`src/rtl/multi_cycle_controller.sv`:
```
// Multi-cycle RISC-V control FSM (lw, sw, R/I ALU ops, beq, jal) with a HALT trap for unsupported encodings.
// Define MEM_WAIT_EN to stall FETCH, MEMREAD and MEMWRITE until mem_ready is high.
module multi_cycle_controller (
    input  logic       clk,
    input  logic       rst,
    input  logic [6:0] op,
    input  logic [2:0] funct3,
    input  logic       funct7b5,
    input  logic       zero,
    input  logic       mem_ready,
    output logic       pc_write,
    output logic       ir_write,
    output logic       mem_write,
    output logic       reg_write,
    output logic       adr_src,
    output logic [1:0] alu_src_a,
    output logic [1:0] alu_src_b,
    output logic [1:0] result_src,
    output logic [1:0] imm_src,
    output logic [2:0] alu_control,
    output logic       illegal
);

    typedef enum logic [3:0] {
        S_FETCH    = 4'd0,
        S_DECODE   = 4'd1,
        S_MEMADR   = 4'd2,
        S_MEMREAD  = 4'd3,
        S_MEMWB    = 4'd4,
        S_MEMWRITE = 4'd5,
        S_EXECR    = 4'd6,
        S_EXECI    = 4'd7,
        S_ALUWB    = 4'd8,
        S_BEQ      = 4'd9,
        S_JAL      = 4'd10,
        S_HALT     = 4'd11
    } state_t;

    typedef struct packed {
        logic       pc_write;
        logic       ir_write;
        logic       mem_write;
        logic       reg_write;
        logic       adr_src;
        logic [1:0] alu_src_a;
        logic [1:0] alu_src_b;
        logic [1:0] result_src;
        logic [1:0] imm_src;
        logic [2:0] alu_control;
        logic       illegal;
    } ctrl_t;

    localparam logic [6:0] OP_LW   = 7'b0000011;
    localparam logic [6:0] OP_SW   = 7'b0100011;
    localparam logic [6:0] OP_R    = 7'b0110011;
    localparam logic [6:0] OP_I    = 7'b0010011;
    localparam logic [6:0] OP_BEQ  = 7'b1100011;
    localparam logic [6:0] OP_JAL  = 7'b1101111;

    function automatic logic funct_legal(input logic [2:0] f3);
        logic ok;
        case (f3)
            3'b000, 3'b010, 3'b110, 3'b111: ok = 1'b1;
            default:                        ok = 1'b0;
        endcase
        return ok;
    endfunction

    // sub_ok is only set for R-type, so addi never turns into a subtract.
    function automatic logic [2:0] alu_decode(input logic [2:0] f3, input logic sub_ok);
        logic [2:0] cmd;
        case (f3)
            3'b000:  cmd = sub_ok ? 3'b001 : 3'b000;
            3'b010:  cmd = 3'b101;
            3'b110:  cmd = 3'b011;
            3'b111:  cmd = 3'b010;
            default: cmd = 3'b000;
        endcase
        return cmd;
    endfunction

    function automatic ctrl_t decode_ctrl(input state_t st, input logic [6:0] opc,
                                          input logic [2:0] f3, input logic f7b5);
        ctrl_t c;
        c = '0;
        case (st)
            S_FETCH: begin
                c.ir_write   = 1'b1;
                c.pc_write   = 1'b1;
                c.alu_src_b  = 2'b10;
                c.result_src = 2'b10;
            end
            S_DECODE: begin
                c.alu_src_a = 2'b01;
                c.alu_src_b = 2'b01;
                c.imm_src   = 2'b10;
            end
            S_MEMADR: begin
                c.alu_src_a = 2'b10;
                c.alu_src_b = 2'b01;
                c.imm_src   = (opc == OP_SW) ? 2'b01 : 2'b00;
            end
            S_MEMREAD:  c.adr_src = 1'b1;
            S_MEMWB: begin
                c.result_src = 2'b01;
                c.reg_write  = 1'b1;
            end
            S_MEMWRITE: begin
                c.adr_src   = 1'b1;
                c.mem_write = 1'b1;
            end
            S_EXECR: begin
                c.alu_src_a   = 2'b10;
                c.alu_control = alu_decode(f3, f7b5);
            end
            S_EXECI: begin
                c.alu_src_a   = 2'b10;
                c.alu_src_b   = 2'b01;
                c.alu_control = alu_decode(f3, 1'b0);
            end
            S_ALUWB:    c.reg_write = 1'b1;
            S_BEQ: begin
                c.alu_src_a   = 2'b10;
                c.alu_control = 3'b001;
            end
            S_JAL: begin
                c.alu_src_a = 2'b01;
                c.alu_src_b = 2'b10;
                c.pc_write  = 1'b1;
            end
            S_HALT:     c.illegal = 1'b1;
            default:    c = '0;
        endcase
        return c;
    endfunction

    state_t state_q, state_d;
    ctrl_t  ctrl_q;
    logic   mem_ok_s;
    logic   gate_s;

`ifdef MEM_WAIT_EN
    assign mem_ok_s = mem_ready;
`else
    logic unused_mem_ready_s;
    assign unused_mem_ready_s = mem_ready;
    assign mem_ok_s           = 1'b1;
`endif

    // Next-state selection.
    always_comb begin
        state_d = state_q;
        case (state_q)
            S_FETCH:    state_d = mem_ok_s ? S_DECODE : S_FETCH;
            S_DECODE: begin
                case (op)
                    OP_LW, OP_SW: state_d = S_MEMADR;
                    OP_R:         state_d = S_EXECR;
                    OP_I:         state_d = S_EXECI;
                    OP_BEQ:       state_d = S_BEQ;
                    OP_JAL:       state_d = S_JAL;
                    default:      state_d = S_HALT;
                endcase
            end
            S_MEMADR:   state_d = (op == OP_LW) ? S_MEMREAD : S_MEMWRITE;
            S_MEMREAD:  state_d = mem_ok_s ? S_MEMWB : S_MEMREAD;
            S_MEMWB:    state_d = S_FETCH;
            S_MEMWRITE: state_d = mem_ok_s ? S_FETCH : S_MEMWRITE;
            S_EXECR, S_EXECI: begin
                if (funct_legal(funct3)) begin
                    state_d = S_ALUWB;
                end else begin
                    state_d = S_HALT;
                end
            end
            S_ALUWB:    state_d = S_FETCH;
            S_BEQ:      state_d = S_FETCH;
            S_JAL:      state_d = S_ALUWB;
            S_HALT:     state_d = S_HALT;
            default:    state_d = S_HALT;
        endcase
    end

    // State register; control word is precomputed for the state being entered.
    always_ff @(posedge clk or posedge rst) begin
        if (rst) begin
            state_q <= S_FETCH;
            ctrl_q  <= decode_ctrl(S_FETCH, 7'd0, 3'd0, 1'b0);
        end else begin
            state_q <= state_d;
            ctrl_q  <= decode_ctrl(state_d, op, funct3, funct7b5);
        end
    end

    // Write strobes that wait on memory fire only in the cycle the access completes.
    assign gate_s = ((state_q == S_FETCH) || (state_q == S_MEMWRITE)) ? mem_ok_s : 1'b1;

    // rst masks everything so a write in flight is cut off the instant reset rises.
    assign pc_write    = !rst && ((ctrl_q.pc_write && gate_s) || ((state_q == S_BEQ) && zero));
    assign ir_write    = !rst && ctrl_q.ir_write  && gate_s;
    assign mem_write   = !rst && ctrl_q.mem_write && gate_s;
    assign reg_write   = !rst && ctrl_q.reg_write;
    assign adr_src     = !rst && ctrl_q.adr_src;
    assign illegal     = !rst && ctrl_q.illegal;
    assign alu_src_a   = rst ? 2'b00  : ctrl_q.alu_src_a;
    assign alu_src_b   = rst ? 2'b00  : ctrl_q.alu_src_b;
    assign result_src  = rst ? 2'b00  : ctrl_q.result_src;
    assign imm_src     = rst ? 2'b00  : ctrl_q.imm_src;
    assign alu_control = rst ? 3'b000 : ctrl_q.alu_control;

endmodule

```
`config.mk`:
```
export PLATFORM = asap7
export DESIGN_NAME = multi_cycle_controller
export DESIGN_NICKNAME = d
export VERILOG_FILES = /design/src/rtl/multi_cycle_controller.sv
export SDC_FILE = /design/constraint.sdc
export NUM_CORES = 1
export LEC_CHECK = 0
export ABC_AREA = 1
export ABC_CLOCK_PERIOD_IN_PS = 300
export BUFFER_PORTS_ARGS = -buffer_cell BUFx2_ASAP7_75t_R
export CAP_MARGIN = 5
export CORE_MARGIN = 2
export CORE_UTILIZATION = 39
export CORNER = TC
export CTS_BUF_LIST = BUFx2_ASAP7_75t_R BUFx4_ASAP7_75t_R BUFx8_ASAP7_75t_R
export DETAILED_ROUTE_END_ITERATION = 10
export PLACE_DENSITY = 0.65
export SETUP_SLACK_MARGIN = 30.0
export SLEW_MARGIN = 20
export SYNTH_ARGS = -nofsm -noshare
export SYNTH_HDL_FRONTEND = slang
export SYNTH_SLANG_ARGS = --single-unit
```
`constraint.sdc`:
```
# times in ps, capacitances in fF
create_clock -name clk -period 300 [get_ports clk]
set_input_delay 30 -clock clk [delete_from_list [all_inputs] [get_ports clk]]
set_output_delay 30 -clock clk [all_outputs]
set_load 0.5 [all_outputs]
```
==> impl_summary.log, run 1 <==
INFO  metric outcome = finished clean
INFO  metric worst_ir_drop_vdd = 1540 uV
INFO  metric wl_per_cell = roughly 1.4 um
INFO  metric layout-drive-gt1-share = roughly 37%
INFO  metric flow.area_growth_from_synthesis = 32.2%
INFO  metric ctsRootBufferMaster = BUFx2
INFO  metric tritoncts = built
INFO  metric via_count = 1,250
INFO  metric pre_cts_slack = roughly 12 ps
INFO  metric final.min_clock_period = ~270 ps
INFO  metric gr-total-overflow = 0
INFO  metric top_level_ports = 32
INFO  metric postLayoutCoreUtil = approximately 53%
INFO  metric ff2ff_setup_slack = 29 ps
INFO  metric route.detailed.drc = 0
INFO  metric drt_iter0_markers = 14
INFO  metric count_of_nets_after_finishing = about 220
INFO  metric maximum_number_of_pins_on_one_net_before_global_route_repair = 20
INFO  metric port_buffers = 30
INFO  metric timing.max_cap.violations = 0
INFO  metric cts.htree.levels = 1
INFO  metric synth-seq-area-share = 38.5%
INFO  metric cts_buffers = 3
INFO  metric global_route_wire_length_before_repair = just under 600 um
INFO  metric ys_async_sr_fraction = 100%
INFO  metric synth_flop_cell = DFFASRHQNx1
INFO  metric fin_tns_setup = 0 ps
INFO  metric post_synth_instance_area = between 15 and 20 sq um
INFO  metric r2r.worst_path.cells = 8
INFO  metric timing.fmax = about 3700 MHz
INFO  metric critPathRequiredTime = between 300 and 400 ps
INFO  metric fp.coreArea = ~46 sq um
INFO  metric first_global_vias = 1,258
INFO  metric relSlewSlack = 73.2%
INFO  metric grt_setup_unrepaired = true
INFO  metric clkTransAtPathRegs = approximately 34 ps
INFO  metric synthCells = 140
INFO  metric antenna_left = 0
INFO  metric worstSetupPathType = reg -> reg
INFO  metric hold_violations = 0
INFO  metric synth.ff_latch_count = 19
INFO  metric routed_via_density = roughly 4.9
INFO  metric seqCellArea = 7.20 sq um
INFO  metric height_of_the_die = about 11 um
INFO  metric critical_path_arrival = between 300 and 400 ps
INFO  metric place.detailed.hpwl = roughly 300 um
INFO  metric setup_viol_count_final = 0
INFO  metric holdCritPathClass = in -> reg
INFO  metric drt-total-wl = approximately 350 um
INFO  metric worst-path-max-fanout = 4
INFO  metric cts_sinks = 19
INFO  metric cp_endpoint_kind = flop
INFO  metric top_library_cells_by_usage_in_the_layout_fill_and_taps_aside = 33 x BUFx2, 30 x NOR2x1, 20 x NAND2x1, 19 x DFFASRHQNx1, 19 x TIEHIx1
INFO  metric die_area = about 120 sq um
INFO  metric n_fill_cell = around 250
INFO  metric worst_slew_pin_slew = 85.6 ps
INFO  metric power.density_cell_area = around 3800 nW/um^2
INFO  metric worstHoldPathCells = 3
INFO  metric syn_area_per_cell = 0.134 sq um
INFO  metric fin_hold_ws = between 2 and 3 ps
INFO  metric clk_skew = 4.33 ps
INFO  metric synth.distinct_cells = 27
INFO  metric power.leakage = 20.7 nW
INFO  metric worst_setup_path_start_kind = flop
INFO  metric placement_rows = 25
INFO  metric final_common_cell = BUFx2
INFO  metric multi_input_area = approximately 10 sq um
INFO  metric start_util = about two fifths
INFO  metric cts-root-to-sink-buffers = 2
INFO  metric antenna-diode-count = 0
INFO  metric clock_latency = between 40 and 50 ps
INFO  metric drt_first_pass_iters = 2
INFO  metric place.gp.congestion = roughly 0.5
INFO  metric total_power = 0.0947 mW
INFO  metric die_w = 10.9 um
INFO  metric grt_usage = under 10%
INFO  metric final_worst_path_cycle_share = ~90%
INFO  metric finalWorstSetupSlack = roughly 29 ps
INFO  metric final_max_slew_viol_count = 0
INFO  metric synth-warning-count = 1
cells by family (layout without fill, tap and decap cells):
family | Yosys count | after routing | synth area share (%)
AND/OR/NAND/NOR | 77 | 77 | 42.6
buffers and inverters | 26 | 73 | 7.94
flip-flops | 19 | 19 | 38.5
AO/OA/AOI/OAI | 16 | 16 | 9.97
adder cells (fa/ha/maj) | 1 | 1 | 0.779
other | 1 | 19 | 0.234
area by class of cell:
type,count,share of cell area [%]
Inverter,21,4.30
Clock buffer,3,0.883
Timing Repair Buffer,48,15.4
Clock inverter,1,0.236
Tap cell,50,5.89
Multi-Input combinational cell,94,40.8
Sequential cell,19,29.1
Tie cell,19,3.36
per-stage QoR:
stage	std cells	instance area (sq um)
3_5_place_dp	237	23.2
3_3_place_gp	237	23.2
5_1_grt	255	24.8
4_1_cts	252	24.5
2_1_floorplan	158	19.6
6_report	255	24.8
path summary, 6_finish.rpt:
| path | startpoint | to |
|---|---|---|
| max in group asynchronous | rst | ctrl_q[15] |
| worst max register to register | state_q[3] | ctrl_q[11] |
| worst min-delay path | funct3[2] | ctrl_q[3] |
| worst max-delay path | state_q[3] | ctrl_q[11] |
| min in group asynchronous | rst | state_q[1] |
| worst min register to register | state_q[1] | ctrl_q[5] |
per-layer routing:
layer,track usage [%],routed length [um],up-vias
M7,0,0,-
M6,0,0,0
M5,1.59,13,0
M4,0.924,18,11
M3,7.90,177,37
M2,7.53,138,668
M1,-,-,534
critical path, stage by stage, from the launching register on:
cell	delay (ps)
DFFASRHQNx1	79
NAND2x1	36
BUFx3	26
NOR2x1	15
INVx1	14
AOI21x1	15
NOR3x1	34
NAND2x2	20
NAND2x1	14
power by group:
| group | switching [mW] | internal [mW] | total, mW |
|---|---|---|---|
| Clock | 0.0228 | 0.0113 | 0.0341 |
| Sequential | 0 | 0.0447 | 0.0447 |
| Combinational | 0.0112 | 0.00468 | 0.0159 |
Yosys cell counts (2+ instances only):
master        n  area share (%)
OAI21x1       6             3.7
NAND3x1       3             2.6
INVx1        16             3.7
BUFx2         4             1.6
NOR2x1       30              14
DFFASRHQNx1  19              38
INVx2         3            0.93
AND3x1        2            0.93
NAND2x1      21             9.8
AOI21x1       7             4.4
NAND2x2       2             1.6
AND2x2        4             1.9
NOR3x1        3             2.6
AO21x1        2            0.93
NOR2x2        6             4.7
what timing repair did:
action,4_1_cts,5_1_grt
setup buffers,11,3
hold buffers,0,0
setup endpoints to repair,8,9
cloned,0,0
gates resized for setup,1,0
pin swaps,4,4
state kept, by name, summed over array words and instances (netlist names):
name / count
ctrl_q: 15
state_q: 4
(Power assumes the default switching activity.)
==> inputs of run 2 (changes only) <==
--- a/config.mk
+++ b/config.mk
@@ -14,9 +14,10 @@
 export CORNER = TC
 export CTS_BUF_LIST = BUFx2_ASAP7_75t_R BUFx4_ASAP7_75t_R BUFx8_ASAP7_75t_R
 export DETAILED_ROUTE_END_ITERATION = 10
-export PLACE_DENSITY = 0.65
+export PLACE_DENSITY = 0.64
 export SETUP_SLACK_MARGIN = 30.0
 export SLEW_MARGIN = 20
 export SYNTH_ARGS = -nofsm -noshare
 export SYNTH_HDL_FRONTEND = slang
 export SYNTH_SLANG_ARGS = --single-unit
+export TNS_END_PERCENT = 10
==> run 2 against run 1 <==
- non-clock buffer count down 5
- hold slack better by 0.070 ps
- first-iteration DRC count down 64%
- power down 0.33%
- global-route usage about the same
- maximum frequency down 1.5%
- critical path type unchanged
- critical endpoint is now ctrl_q[8]
==> impl_summary.log, run 2 (synthesized netlist as in run 1, its figures left out) <==
INFO  metric outcome = finished clean
INFO  metric pwr-share-clk = 35.8% (-0.2 points)
INFO  metric layout-drive-gt1-share = 36.5% (-0.57 points)
INFO  metric wl_per_cell = 1.36 um (+0.24%)
INFO  metric fin_tns_setup = 0 ps (unchanged)
INFO  metric critPathRequiredTime = 329 ps (about the same)
INFO  metric die_area = 119 sq um (unchanged)
INFO  metric sequentialPowerShare = 47.4% (+0.2 points)
INFO  metric worstSetupPathType = reg -> reg
INFO  metric die_w = 10.9 um (unchanged)
INFO  metric drt-total-wl = 341 um (-1.7%)
INFO  metric largest_register_ff_count = 15 (unchanged)
INFO  metric grt_usage = 3.67% (-0.047 points)
INFO  metric worst_setup_path_start_kind = flop
INFO  metric timing.fmax = 3630 MHz (-1.5%)
INFO  metric critical_path_arrival = 305 ps (+4 ps)
INFO  metric drt_iter0_markers = 5 (-9)
INFO  metric top_level_ports = 32 (unchanged)
INFO  metric holdCritPathClass = in -> reg
INFO  metric flow.area_growth_from_synthesis = 30.8%
INFO  metric top_library_cells_by_usage_in_the_layout_fill_and_taps_aside = 33 x BUFx2, 29 x NOR2x1, 19 x NAND2x1, 19 x DFFASRHQNx1, 19 x TIEHIx1
INFO  metric worst-path-max-fanout = 4 (unchanged)
INFO  metric height_of_the_die = 10.9 um (unchanged)
INFO  metric final.min_clock_period = 276 ps (+4.21 ps)
INFO  metric final_max_slew_viol_count = 0 (unchanged)
INFO  metric placed_area = 23.2 sq um (unchanged)
INFO  metric antenna-diode-count = 0 (unchanged)
INFO  metric fp.coreArea = 46.3 sq um (unchanged)
INFO  metric worst_slew_pin_slew = 85.6 ps (+0.00494 ps)
INFO  metric cts-root-to-sink-buffers = 2 (unchanged)
INFO  metric largest_registers = ctrl_q: 15 flops, state_q: 4 flops
INFO  metric relSlewSlack = 73.2% (about the same)
INFO  metric internal_power = 0.0606 mW (about the same)
INFO  metric p_sw = 0.0337 mW (-0.93%)
INFO  metric port_buffers = 30 (unchanged)
INFO  metric place.gp.congestion = 0.500 (-0.38%)
INFO  metric grt_setup_unrepaired = true
INFO  metric cts_sinks = 19 (unchanged)
INFO  metric final_area = 24.5 sq um (-1.1%)
INFO  metric routed_via_density = 4.92 (+0.45%)
INFO  metric gr-total-overflow = 0 (unchanged)
INFO  metric worst_ir_drop_vdd = 1210 uV (-21%)
INFO  metric route.detailed.drc = 0 (unchanged)
INFO  metric clkTransAtPathRegs = 33 ps (about the same)
INFO  metric final_worst_path_cycle_share = 91.9% (+1.4 points)
INFO  metric clk_skew = 3.92 ps (-0.411 ps)
INFO  metric max_flop_register = ctrl_q
INFO  metric start_util = 40.4% (unchanged)
INFO  metric power.leakage = 20.1 nW (-2.8%)
INFO  metric cts_buffers = 3 (unchanged)
INFO  metric cts.htree.levels = 1 (unchanged)
INFO  metric hold_violations = 0 (unchanged)
INFO  metric post_cts_hold_fix_bufs = 0 (unchanged)
INFO  metric ctsRootBufferMaster = BUFx2
INFO  metric setup_viol_count_final = 0 (unchanged)
INFO  metric timing.max_cap.violations = 0 (unchanged)
INFO  metric sw_frac_of_total = 35.7% (-0.22 points)
INFO  metric placement_rows = 25 (unchanged)
INFO  metric global_route_wire_length_before_repair = 584 um (-0.51%)
INFO  metric cp_endpoint_kind = flop
INFO  metric via_count = 1,231 (-1.5%)
INFO  metric drt_first_pass_iters = 3 (+1)
INFO  metric final_common_cell = BUFx2
INFO  metric comb_power_share = 16.8% (about the same)
INFO  metric place.detailed.hpwl = 298 um (about the same)
INFO  metric clock_latency = 45 ps (about the same)
INFO  metric maximum_number_of_pins_on_one_net_before_global_route_repair = 20 (unchanged)
INFO  metric postLayoutCoreUtil = 52.9% (-0.57 points)
INFO  metric first_global_vias = 1,265 (+0.56%)
INFO  metric tritoncts = built
INFO  metric power.density_cell_area = 3850 nW/um^2 (+0.73%)
INFO  metric antenna_left = 0 (unchanged)
INFO  metric count_of_nets_after_finishing = 216 (-2.3%)
==> run 2: worst paths after layout <==
kind	from	to	depth (start not counted)	slack (ps)
min in group asynchronous	rst	state_q[3]	3	36
max reg2reg	state_q[2]	ctrl_q[8]	9	24
min	funct3[2]	ctrl_q[3]	3	3
min reg2reg	state_q[1]	ctrl_q[12]	2	92
max	state_q[2]	ctrl_q[8]	9	24
max in group asynchronous	rst	ctrl_q[9]	3	203
==> run 2: power groups by stage <==
| stage | sequential [mW] | combinational [mW] | clock, mW |
|---|---|---|---|
| floorplan | 0.0464 | 0.0102 | 0 |
| global placement | 0.0464 | 0.0156 | 0 |
| detailed placement | 0.0464 | 0.0159 | 0 |
| CTS | 0.0447 | 0.0159 | 0.0347 |
| global route | 0.0446 | 0.0170 | 0.0371 |
| finish | 0.0447 | 0.0158 | 0.0338 |
==> run 2: worst max-delay path, stage by stage (launching register included) <==
cell and delay (ps):
DFFASRHQNx1 84, BUFx3 33, NOR2x1 13, NAND2x1 11, OAI21x1 17, AOI211x1 19, BUFx3 30, AOI21x1 22
AOI21x1 14, NAND2x1 14
==> run 2: final cells by class <==
| cell class | count | area [sq um] |
|---|---|---|
| clock buffers | 3 | 0.219 |
| clock inverters | 1 | 0.0583 |
| fillers | 248 | 21.8 |
| inverters | 21 | 1.06 |
| multi-input cells | 94 | 10.2 |
| flip-flops and latches | 19 | 7.20 |
| well taps | 50 | 1.46 |
| tie cells | 19 | 0.831 |
| repair buffers | 43 | 3.44 |
==> run 2: timing repair <==
item | in CTS | in global routing
setup buffers | 6 | 3
gates resized for setup | 3 | 1
pin swaps | 4 | 2
endpoints found under the setup margin | 8 | 9
==> run 2: per-layer routing <==
layer / track usage, % / vias to the layer above / wire [um]
M1: - / 524 / -
M3: 7.83 / 43 / 173
M2: 7.23 / 651 / 131
M4: 1.22 / 13 / 22
M7: 0 / - / 0
M5: 1.46 / 0 / 14
M6: 0 / 0 / 0
==> run 2: metrics by stage <==
| step | power, mW | setup slack (ps) | instances | hold slack [ps] |
|---|---|---|---|---|
| finish | 0.0943 | 24.3 | 250 | 3.02 |
| global placement | 0.0620 | 16.1 | 237 | 58.2 |
| global route | 0.0987 | 15.9 | 250 | 1.07 |
| CTS | 0.0953 | 28.6 | 247 | 2.18 |
| floorplan | 0.0566 | 30.8 | 158 | 37.0 |
| detailed placement | 0.0623 | 14.7 | 237 | 59.7 |
==> inputs of run 3 (changes only) <==
--- a/config.mk
+++ b/config.mk
@@ -6,7 +6,7 @@
 export NUM_CORES = 1
 export LEC_CHECK = 0
 export ABC_AREA = 1
-export ABC_CLOCK_PERIOD_IN_PS = 300
+export ABC_CLOCK_PERIOD_IN_PS = 250
 export BUFFER_PORTS_ARGS = -buffer_cell BUFx2_ASAP7_75t_R
 export CAP_MARGIN = 5
 export CORE_MARGIN = 2
@@ -14,7 +14,6 @@
 export CORNER = TC
 export CTS_BUF_LIST = BUFx2_ASAP7_75t_R BUFx4_ASAP7_75t_R BUFx8_ASAP7_75t_R
 export DETAILED_ROUTE_END_ITERATION = 10
-export PLACE_DENSITY = 0.64
 export SETUP_SLACK_MARGIN = 30.0
 export SLEW_MARGIN = 20
 export SYNTH_ARGS = -nofsm -noshare
==> constraint.sdc (replaced) <==
# times in ps, capacitances in fF
create_clock -name clk -period 250 [get_ports clk]
set_input_delay 25 -clock clk [delete_from_list [all_inputs] [get_ports clk]]
set_output_delay 25 -clock clk [all_outputs]
set_load 0.5 [all_outputs]
==> run 3 against run 2 <==
- the flow now finishes with violations (negative setup slack)
- sequential share of layout area decreased by 1.3 points
- wire length rose by 4.7%
- core utilization grew 2.5 points
- critical endpoint is now ctrl_q[11]
- largest power group unchanged
==> impl_summary.log, run 3 (synthesized netlist as in run 1, its figures left out) <==
INFO  metric drt_iter0_markers = 8 (+3)
INFO  metric grt_usage = 3.82% (+0.15 points)
INFO  metric antenna-diode-count = 0 (unchanged)
INFO  metric via_count = 1,307 (+6.2%)
INFO  metric worst_path_largest_cell_delay = 84 ps (about the same)
INFO  metric setup_viol_count_final = 10 (+10)
INFO  metric gr-total-overflow = 0 (unchanged)
INFO  metric start_util = 40.4% (unchanged)
INFO  metric placement_rows = 25 (unchanged)
INFO  metric count_of_nets_after_finishing = 229 (+6.0%)
INFO  metric grt_setup_unrepaired = true
INFO  metric flow.area_growth_from_synthesis = 36.9%
INFO  metric place.gp.congestion = 0.511 (+2.1%)
INFO  metric wl_per_cell = 1.36 um (-0.48%)
INFO  metric height_of_the_die = 10.9 um (unchanged)
INFO  metric clkTransAtPathRegs = 32 ps (about the same)
INFO  metric tritoncts = built
INFO  metric top_library_cells_by_usage_in_the_layout_fill_and_taps_aside = 35 x BUFx2, 30 x NOR2x1, 22 x BUFx3
INFO  metric largest_register_ff_count = 15 (unchanged)
INFO  metric path_cells = INVx1 -> NOR3x2 -> NAND2x1 -> INVx3 -> NOR2x2 -> NAND2x2 -> NOR2x2 -> NAND2x2 -> NAND2x1
INFO  metric top_level_ports = 32 (unchanged)
INFO  metric pre_cts_slack = -27.7 ps (-42.4 ps)
INFO  metric sequentialPowerShare = 45.9% (-1.5 points)
INFO  metric die_area = 119 sq um (unchanged)
INFO  metric fin_hold_ws = 4.29 ps (+1.27 ps)
INFO  metric timing.max_cap.violations = 0 (unchanged)
INFO  metric worst_ir_drop_vdd = 1200 uV (-1.0%)
INFO  metric timing.rr.start = state_q[0]
INFO  metric final_common_cell = BUFx2
INFO  metric final_max_slew_viol_count = 0 (unchanged)
INFO  metric drt_first_pass_iters = 2 (-1)
INFO  metric finalWorstSetupSlack = -25.6 ps (-49.9 ps)
INFO  metric worst_slew_pin_slew = 58.3 ps (-27.3 ps)
INFO  metric worst_setup_path_start_kind = flop
INFO  metric final.min_clock_period = 276 ps (-0.0515 ps)
INFO  metric comb_power_share = 17.8% (+1.0 points)
INFO  metric largest_registers = ctrl_q: 15 flops, state_q: 4 flops
INFO  metric routed_via_density = 4.97 (+0.93%)
INFO  metric capture_point_of_the_worst_reg_to_reg_path = ctrl_q[11]
INFO  metric relSlewSlack = 81.8% (+8.5 points)
INFO  metric cts-root-to-sink-buffers = 2 (unchanged)
INFO  metric r2r.worst_path.cells = 9 (unchanged)
INFO  metric sw_frac_of_total = 34.2% (-1.5 points)
INFO  metric power.leakage = 22.4 nW (+11%)
INFO  metric worstSetupPathType = reg -> reg
INFO  metric power.density_cell_area = 4570 nW/um^2 (+19%)
INFO  metric outcome = complete, but fails checks
INFO  metric cp_endpoint_kind = flop
INFO  metric seqCellArea = 7.20 sq um (unchanged)
INFO  metric multi_input_area = 10.2 sq um (-0.57%)
INFO  metric clock_latency = 45 ps (about the same)
INFO  metric maximum_number_of_pins_on_one_net_before_global_route_repair = 20 (unchanged)
INFO  metric place.detailed.hpwl = 327 um (+9.6%)
INFO  metric ff2ff_setup_slack = -26 ps (-50 ps)
INFO  metric drt-total-wl = 357 um (+4.7%)
INFO  metric layout-drive-gt1-share = 39.9% (+3.4 points)
INFO  metric worst-path-max-fanout = 5 (+1)
INFO  metric die_w = 10.9 um (unchanged)
INFO  metric max_flop_register = ctrl_q
INFO  metric global_route_wire_length_before_repair = 602 um (+3.1%)
INFO  metric first_global_vias = 1,298 (+2.6%)
INFO  metric internal_power = 0.0770 mW (+27%)
INFO  metric cts_buffers = 3 (unchanged)
INFO  metric critical_path_arrival = 303 ps (about the same)
INFO  metric cts_sinks = 19 (unchanged)
INFO  metric timing.fmax = 3630 MHz (about the same)
INFO  metric route.detailed.drc = 0 (unchanged)
INFO  metric holdCritPathClass = in -> async
INFO  metric critPathSlowestCell = DFFASRHQNx1
INFO  metric port_buffers = 30 (unchanged)
INFO  metric fp.coreArea = 46.3 sq um (unchanged)
INFO  metric cts.htree.levels = 1 (unchanged)
INFO  metric critPathRequiredTime = 277 ps (-51 ps)
INFO  metric hold_violations = 0 (unchanged)
INFO  metric p_sw = 0.0400 mW (+19%)
INFO  metric clk_skew = 4.59 ps (+0.673 ps)
INFO  metric fin_tns_setup = -184 ps (-184 ps)
INFO  metric final_worst_path_cycle_share = 110% (+18 points)
INFO  metric antenna_left = 0 (unchanged)
INFO  metric pwr-share-clk = 36.4% (+0.6 points)
INFO  metric n_fill_cell = 265 (+6.9%)
INFO  metric ctsRootBufferMaster = BUFx2
INFO  metric failed_checks = negative setup slack
## run 3: layer usage
layer | GRT usage [%] | wire length [um] | up-vias | part of all wire (%)
M7 | 0 | 0 | - | 0
M6 | 0 | 0 | 0 | 0
M5 | 1.66 | 16 | 0 | 4.5
M4 | 1.19 | 24 | 15 | 6.7
M3 | 8.46 | 192 | 47 | 54
M2 | 7.11 | 124 | 695 | 35
M1 | - | - | 550 | -
## run 3: what timing repair did
action	4_1_cts	5_1_grt
resized for setup	1	2
endpoints found under the hold margin	1	0
hold buffers	1	0
setup buffers	1	2
endpoints found under the setup margin	14	15
pin swaps	4	3
gates cloned	0	0
## run 3: through the flow
step           total power [mW]  util [%]  cell area [sq um]  std cells
6_report                  0.117      55.4               25.6        263
5_1_grt                   0.123      55.4               25.6        263
4_1_cts                   0.118      54.7               25.3        261
3_5_place_dp             0.0763      53.7               24.9        255
3_3_place_gp             0.0758      53.7               24.9        255
2_1_floorplan            0.0679         -               19.6        158
## run 3: worst max path at each step
stage	from	to	slack (ps)	cells after the start
global placement	state_q[2]	ctrl_q[8]	-24	9
finish	state_q[0]	ctrl_q[11]	-26	9
floorplan	state_q[2]	ctrl_q[8]	-19	9
CTS	state_q[3]	ctrl_q[8]	-25	9
global route	state_q[2]	ctrl_q[8]	-36	9
detailed placement	state_q[2]	ctrl_q[8]	-28	9
## run 3: critical path, delay by kind of cell, from the launching register on
| kind | cells | cell delay [ps] |
|---|---|---|
| buffers and inverters | 2 | 46 |
| DFF | 1 | 84 |
| and+or+nand+nor | 7 | 125 |
## run 3: area by class of cell
cell class	count	share of cell area, %
flip-flops and latches	19	28.1
tie cells	19	3.24
multi-input cells	94	39.6
clock buffers	4	1.14
well taps	50	5.69
inverters	21	4.15
repair buffers	56	18.0
## run 3: power by group through the flow
stage / clock network [mW] / logic [mW] / registers, mW
finish: 0.0426 / 0.0208 / 0.0537
floorplan: 0 / 0.0123 / 0.0557
detailed placement: 0 / 0.0207 / 0.0556
global placement: 0 / 0.0202 / 0.0556
global route: 0.0470 / 0.0221 / 0.0536
CTS: 0.0438 / 0.0209 / 0.0537
